### config.mk
export PLATFORM = asap7
export DESIGN_NAME = fp_adder
export DESIGN_NICKNAME = d
export VERILOG_FILES = /design/src/rtl/fp16_pkg.sv /design/src/rtl/fp_adder_lzc.sv /design/src/rtl/fp_adder.sv
export SDC_FILE = /design/constraint.sdc
export NUM_CORES = 1
export LEC_CHECK = 0
export BUFFER_PORTS_ARGS = -buffer_cell BUFx3_ASAP7_75t_R
export CAP_MARGIN = 20
export CORE_UTILIZATION = 60
export CORNER = TC
export CTS_BUF_LIST = BUFx16f_ASAP7_75t_R
export DETAILED_ROUTE_END_ITERATION = 8
export GPL_ROUTABILITY_DRIVEN = 0
export MAX_ROUTING_LAYER = M5
export PLACE_DENSITY = 0.81
export SYNTH_ARGS = -nofsm -noshare
export SYNTH_HDL_FRONTEND = slang
export SYNTH_HIERARCHICAL = 1
export SYNTH_MINIMUM_KEEP_SIZE = 0
export SYNTH_SLANG_ARGS = --single-unit
### constraint.sdc
# times in ps, capacitances in fF
create_clock -name clk -period 5260 [get_ports clk]
set_input_delay 1052 -clock clk [delete_from_list [all_inputs] [get_ports clk]]
set_output_delay 1052 -clock clk [all_outputs]
set_load 1 [all_outputs]
### src/rtl/fp16_pkg.sv
// fp16_pkg: shared IEEE 754 binary16 definitions.
// Provides field widths, exponent constants, special encodings and a packed
// {sign, exp, frac} view of a half-precision word.
package fp16_pkg;

  localparam int unsigned EXP_W    = 5;
  localparam int unsigned FRAC_W   = 10;
  localparam int unsigned EXP_BIAS = 15;
  localparam int unsigned EXP_MAX  = 31;

  localparam logic [15:0] QNAN    = 16'h7E00;
  localparam logic [15:0] POS_INF = 16'h7C00;
  localparam logic [15:0] NEG_INF = 16'hFC00;

  typedef struct packed {
    logic              sign;
    logic [EXP_W-1:0]  exp;
    logic [FRAC_W-1:0] frac;
  } fp16_t;

endpackage

### src/rtl/fp_adder_lzc.sv
// fp_adder_lzc: 14-bit leading-zero counter for post-subtraction normalization.
//   value  in   14  word to scan, bit 13 is the most significant
//   count  out   4  number of leading zeros, 14 when value is all zero
module fp_adder_lzc (
  input  logic [13:0] value,
  output logic [3:0]  count
);

  // Ascending scan: the highest set bit is visited last and wins.
  always_comb begin
    count = 4'd14;
    for (int unsigned i = 0; i < 14; i++) begin
      if (value[i]) count = 4'(13 - i);
    end
  end

endmodule

### src/rtl/fp_adder.sv
// fp_adder: binary16 adder/subtractor, round-to-nearest-even, registered result.
//   clk    in    1  rising-edge clock
//   rst_n  in    1  asynchronous active-low reset, clears s to 0
//   a      in   16  operand A (binary16)
//   b      in   16  operand B (binary16)
//   sub    in    1  1 computes a - b, 0 computes a + b
//   s      out  16  result, one cycle after the operands
module fp_adder
  import fp16_pkg::*;
(
  input  logic        clk,
  input  logic        rst_n,
  input  logic [15:0] a,
  input  logic [15:0] b,
  input  logic        sub,
  output logic [15:0] s
);

  fp16_t       op_a, op_b, lg, sm;
  logic [4:0]  e_lg, e_sm, diff;
  logic [3:0]  shamt;
  logic [10:0] sig_lg, sig_sm;
  logic [26:0] wide;
  logic        sticky_sm, eff_sub;
  logic [13:0] lg_ext, sm_ext;
  logic [14:0] sum;
  logic [3:0]  lz;

  logic [15:0] s_d, s_q;

  // Unpack, order by magnitude, align and add.
  always_comb begin
    op_a = a;
    op_b = {b[15] ^ sub, b[14:0]};
    // For finite values the 15-bit magnitude field orders like the value.
    if (op_b[14:0] > op_a[14:0]) begin
      lg = op_b;
      sm = op_a;
    end else begin
      lg = op_a;
      sm = op_b;
    end
    e_lg   = (lg.exp == '0) ? 5'd1 : lg.exp;
    e_sm   = (sm.exp == '0) ? 5'd1 : sm.exp;
    sig_lg = {lg.exp != '0, lg.frac};
    sig_sm = {sm.exp != '0, sm.frac};
    diff   = e_lg - e_sm;
    // Any shift of 14 or more leaves only sticky; 15 keeps the wide window lossless.
    shamt  = (diff > 5'd15) ? 4'd15 : diff[3:0];
    wide   = {sig_sm, 16'b0} >> shamt;
    sticky_sm = |wide[13:0];
    sm_ext    = {wide[26:14], sticky_sm};
    lg_ext    = {sig_lg, 3'b000};
    eff_sub   = lg.sign ^ sm.sign;
    sum = eff_sub ? ({1'b0, lg_ext} - {1'b0, sm_ext})
                  : ({1'b0, lg_ext} + {1'b0, sm_ext});
  end

  fp_adder_lzc u_lzc (
    .value (sum[13:0]),
    .count (lz)
  );

  logic [4:0]  limit, sh;
  logic [13:0] norm;
  logic [5:0]  exp6, exp_field;
  logic [10:0] mant;
  logic        rnd_g, rnd_r, rnd_s, round_up;
  logic [15:0] packed_r;
  logic        a_nan, b_nan, a_inf, b_inf;

  // Normalize, round, pack and resolve special operands.
  always_comb begin
    limit = e_lg - 5'd1;
    sh    = '0;
    if (sum[14]) begin
      norm = {sum[14:2], sum[1] | sum[0]};
      exp6 = {1'b0, e_lg} + 6'd1;
    end else begin
      sh   = ({1'b0, lz} > limit) ? limit : {1'b0, lz};
      norm = sum[13:0] << sh;
      exp6 = {1'b0, e_lg} - {1'b0, sh};
    end
    exp_field = norm[13] ? exp6 : '0;
    mant      = norm[13:3];
    rnd_g     = norm[2];
    rnd_r     = norm[1];
    // A one-bit left shift can push the sticky position out; the small
    // operand's shifted-off bits still count toward rounding.
    rnd_s     = norm[0] | sticky_sm;
    round_up  = rnd_g & (rnd_r | rnd_s | mant[0]);
    // Mantissa carry ripples into the exponent, covering subnormal-to-normal.
    packed_r  = {exp_field, mant[9:0]} + {15'b0, round_up};

    a_nan = (op_a.exp == 5'(EXP_MAX)) && (op_a.frac != '0);
    b_nan = (op_b.exp == 5'(EXP_MAX)) && (op_b.frac != '0);
    a_inf = (op_a.exp == 5'(EXP_MAX)) && (op_a.frac == '0);
    b_inf = (op_b.exp == 5'(EXP_MAX)) && (op_b.frac == '0);

    if (a_nan || b_nan) begin
      s_d = QNAN;
    end else if (a_inf && b_inf) begin
      s_d = (op_a.sign != op_b.sign) ? QNAN : op_a;
    end else if (a_inf) begin
      s_d = op_a;
    end else if (b_inf) begin
      s_d = op_b;
    end else if (sum == '0) begin
      s_d = eff_sub ? 16'h0000 : {lg.sign, 15'b0};
    end else if (packed_r[15:10] >= 6'(EXP_MAX)) begin
      s_d = lg.sign ? NEG_INF : POS_INF;
    end else begin
      s_d = {lg.sign, packed_r[14:0]};
    end
  end

  always_ff @(posedge clk or negedge rst_n) begin
    if (!rst_n) s_q <= '0;
    else        s_q <= s_d;
  end

  assign s = s_q;

endmodule

==> out/summary.log <==
INFO  run_status     result_of_the_run=finished, final reports clean
INFO  power          power_per_cell_area=1370mW/mm²
INFO  sta            final-hold-violation-count=0
INFO  routing        route.detailed.drc=0
INFO  sta            fin_setup_tns=0ps
INFO  layout         most_frequent_standard_cell_in_the_layout_excluding_fill_and_tap_cells=AO21x1
INFO  logic_synthesis synth_area_leader_cell=AO21x1
INFO  routing        dr_iter_0_viols=281
INFO  sta            max_freq=359MHz
INFO  global_routing global_route_overflow=0
INFO  critical_path  slowest_stage_delay_cp=120ps
INFO  sta            final_max_slew_viol_count=0
INFO  global_routing global_route_m3_utilization=29.9%
INFO  routing        route.vias.total=10.3k
INFO  logic_synthesis synth_cell_types=48
INFO  routing        drt_first_pass_iters=4
INFO  logic_synthesis ys.flop_type=DFFASRHQNx1
INFO  floorplanning  row_count=51
INFO  sta            fin_crit=2783ps
INFO  floorplanning  top_level_ports=51
INFO  critical_path  crit_path_start=a[13]
INFO  critical_path  timing.critical_path.to=s[4]
INFO  critical_path  cp-end-kind=register
INFO  critical_path  worstPathMaxFanout=28
INFO  power          leakagePower=92.9nW
INFO  global_routing grtUsageTotal=17.1%
INFO  layout         final_layout_size_suffix_gt1_share=37.1%
INFO  clock_network  cts_setup_buffers=0
INFO  sta            worstMarginPinSlew=217ps
INFO  critical_path  critical_path.startpoint_type=primary input
INFO  floorplanning  chipHeight=15.9µm
INFO  logic_synthesis syn_inst=1035
INFO  critical_path  crit_type=primary input to register
INFO  clock_network  cts-hold-fix-buffers=0
INFO  logic_synthesis ys_ff_latch=16
INFO  placed_design  placed_cell_area=119µm²
INFO  critical_path  cp_num_cells=42
INFO  clock_network  cts_made_buffers=3
INFO  routing        drt-m2-wl=928µm
INFO  global_routing grt_start_max_net_pins=36
INFO  critical_path  cp.arrival=2812ps
INFO  logic_synthesis synth-warning-count=33
INFO  min_path       hold_path.class=primary input to async pin
INFO  floorplanning  initial_utilization=60.8%
INFO  clock_network  tritoncts=built
INFO  critical_path  timing.critical_path.buf_inv=4
INFO  floorplanning  die_width=15.9µm
INFO  logic_synthesis yosysSeqAreaShare=5.22%
INFO  layout         syn_to_final_growth=3.20%
INFO  logic_synthesis synthDominantCellAreaShare=6.78%
INFO  global_routing grt_util_m4=2.46%
INFO  job            max_cap_violations=0
INFO  layout         stdcell_area=120µm²
INFO  placed_design  portBuffers=50
INFO  routing        average_wire_per_cell_in_the_routed_design=2.45µm
INFO  global_routing globalRoute.busiestLayer=M3
INFO  floorplanning  design.die.area=253µm²
INFO  logic_synthesis synth_area=116µm²
INFO  sta            setup_violations=0
INFO  layout         max_reg_flops=16
INFO  sta            max_slew_margin=32.1%
INFO  layout         finish.net_count=1085
INFO  clock_network  cts-htree-levels=1
INFO  critical_path  critical_path_cell_with_the_highest_stage_delay=AO32x1
INFO  clock_network  cts.path.max_buffers=2
INFO  sta            fin_crit_sh=52.9%
INFO  routing        m3_length=1.49mm
INFO  routing        detailroute.wirelength.m4=334µm
INFO  critical_path  cp_top_delay_family=simple AND/OR/NAND/NOR gates
INFO  clock_network  cts.repair.resized=0
INFO  routing        antenna_left=0
INFO  logic_synthesis netlist_top_cells_area=AO21x1, AND2x2, XNOR2x2
INFO  floorplanning  core_area=191µm²
INFO  routing        wirelength=2.81mm
INFO  sta            rsz_0062_raised_after_global_routing=no
INFO  global_routing grt_first_pass_wirelength=4.40mm
INFO  critical_path  worst_ep_required_time=5289ps
INFO  clock_network  cts_root_buf=BUFx16f
INFO  clock_network  clk_pin_slew=9ps
INFO  logic_synthesis synth-async-reset-ratio=100%
INFO  routing        vias_per_cell=8.97
INFO  logic_synthesis postSynthAreaPerCell=0.112µm²
INFO  layout         final_cell_mix=AO21x1, AND2x2, INVx1
INFO  clock_network  cts.sinks=16
INFO  global_routing grt_use_m2=28.8%
INFO  placed_design  dpl.hpwl=2.33mm
INFO  layout         antenna_diode_instance_count=0
INFO  global_routing number_of_global_route_vias_before_repair=8862
INFO  power          ir_drop=0.549mV
power breakdown:
part / internal (mW) / switching (mW)
clock: 0.00399 / 0.00139
combinational: 0.0697 / 0.0810
sequential: 0.00726 / 0.000477
synth_stat cells, types with 30 or more instances:
| library cell | n |
|---|---|
| OR3x1 | 42 |
| OA211x2 | 41 |
| AND3x1 | 67 |
| NOR2x1 | 38 |
| XNOR2x2 | 40 |
| AND2x2 | 78 |
| NAND2x1 | 70 |
| OAI21x1 | 30 |
| AO21x1 | 90 |
| INVx1 | 76 |
| OA21x2 | 55 |
| BUFx2 | 36 |
stage by stage:
| stage | hold slack, ps | total power, mW | util (%) | setup slack, ps | cells |
|---|---|---|---|---|---|
| 6_report | 1017 | 0.164 | 62.7 | 2477 | 1148 |
| 5_1_grt | 1018 | 0.170 | 62.7 | 2417 | 1148 |
| 4_1_cts | 1018 | 0.162 | 62.7 | 2497 | 1148 |
| 3_5_place_dp | 1054 | 0.157 | 62.2 | 2460 | 1144 |
| 3_3_place_gp | 1054 | 0.155 | 62.2 | 2476 | 1144 |
| 2_1_floorplan | 1031 | 0.143 | - | 2798 | 1050 |
cell families after synthesis:
| group | synth area share [%] |
|---|---|
| fa+ha+maj | 2.00 |
| xor+xnor | 8.09 |
| compound gates | 43.4 |
| other cells | 0.0377 |
| simple gates | 33.7 |
| flops | 5.22 |
| buf+inv | 7.58 |
worst min-delay path by stage:
stage | from | depth (start not counted) | to
after global routing | rst_n | 1 | s[15]
final | rst_n | 1 | s[15]
after CTS | rst_n | 1 | s[11]
after detailed placement | rst_n | 1 | s[15]
after floorplan | rst_n | 0 | s[0]
after global placement | rst_n | 1 | s[14]
cell type report:
| cell class | count | area, µm² |
|---|---|---|
| clock buffer | 3 | 0.962 |
| clock inverter | 1 | 0.0583 |
| fill | 1030 | 71.3 |
| inverter | 79 | 3.50 |
| multi-input combinational | 881 | 101 |
| sequential | 16 | 6.07 |
| tap | 102 | 2.97 |
| tie | 16 | 0.700 |
| timing repair buffer | 50 | 4.37 |
per-layer routing:
layer,up-vias,share of wire (%)
M1,3878,-
M2,5532,33
M3,826,53
M4,59,12
M5,0,2.2
M6,0,0
M7,-,0
Power figures use the tool's default switching activity.
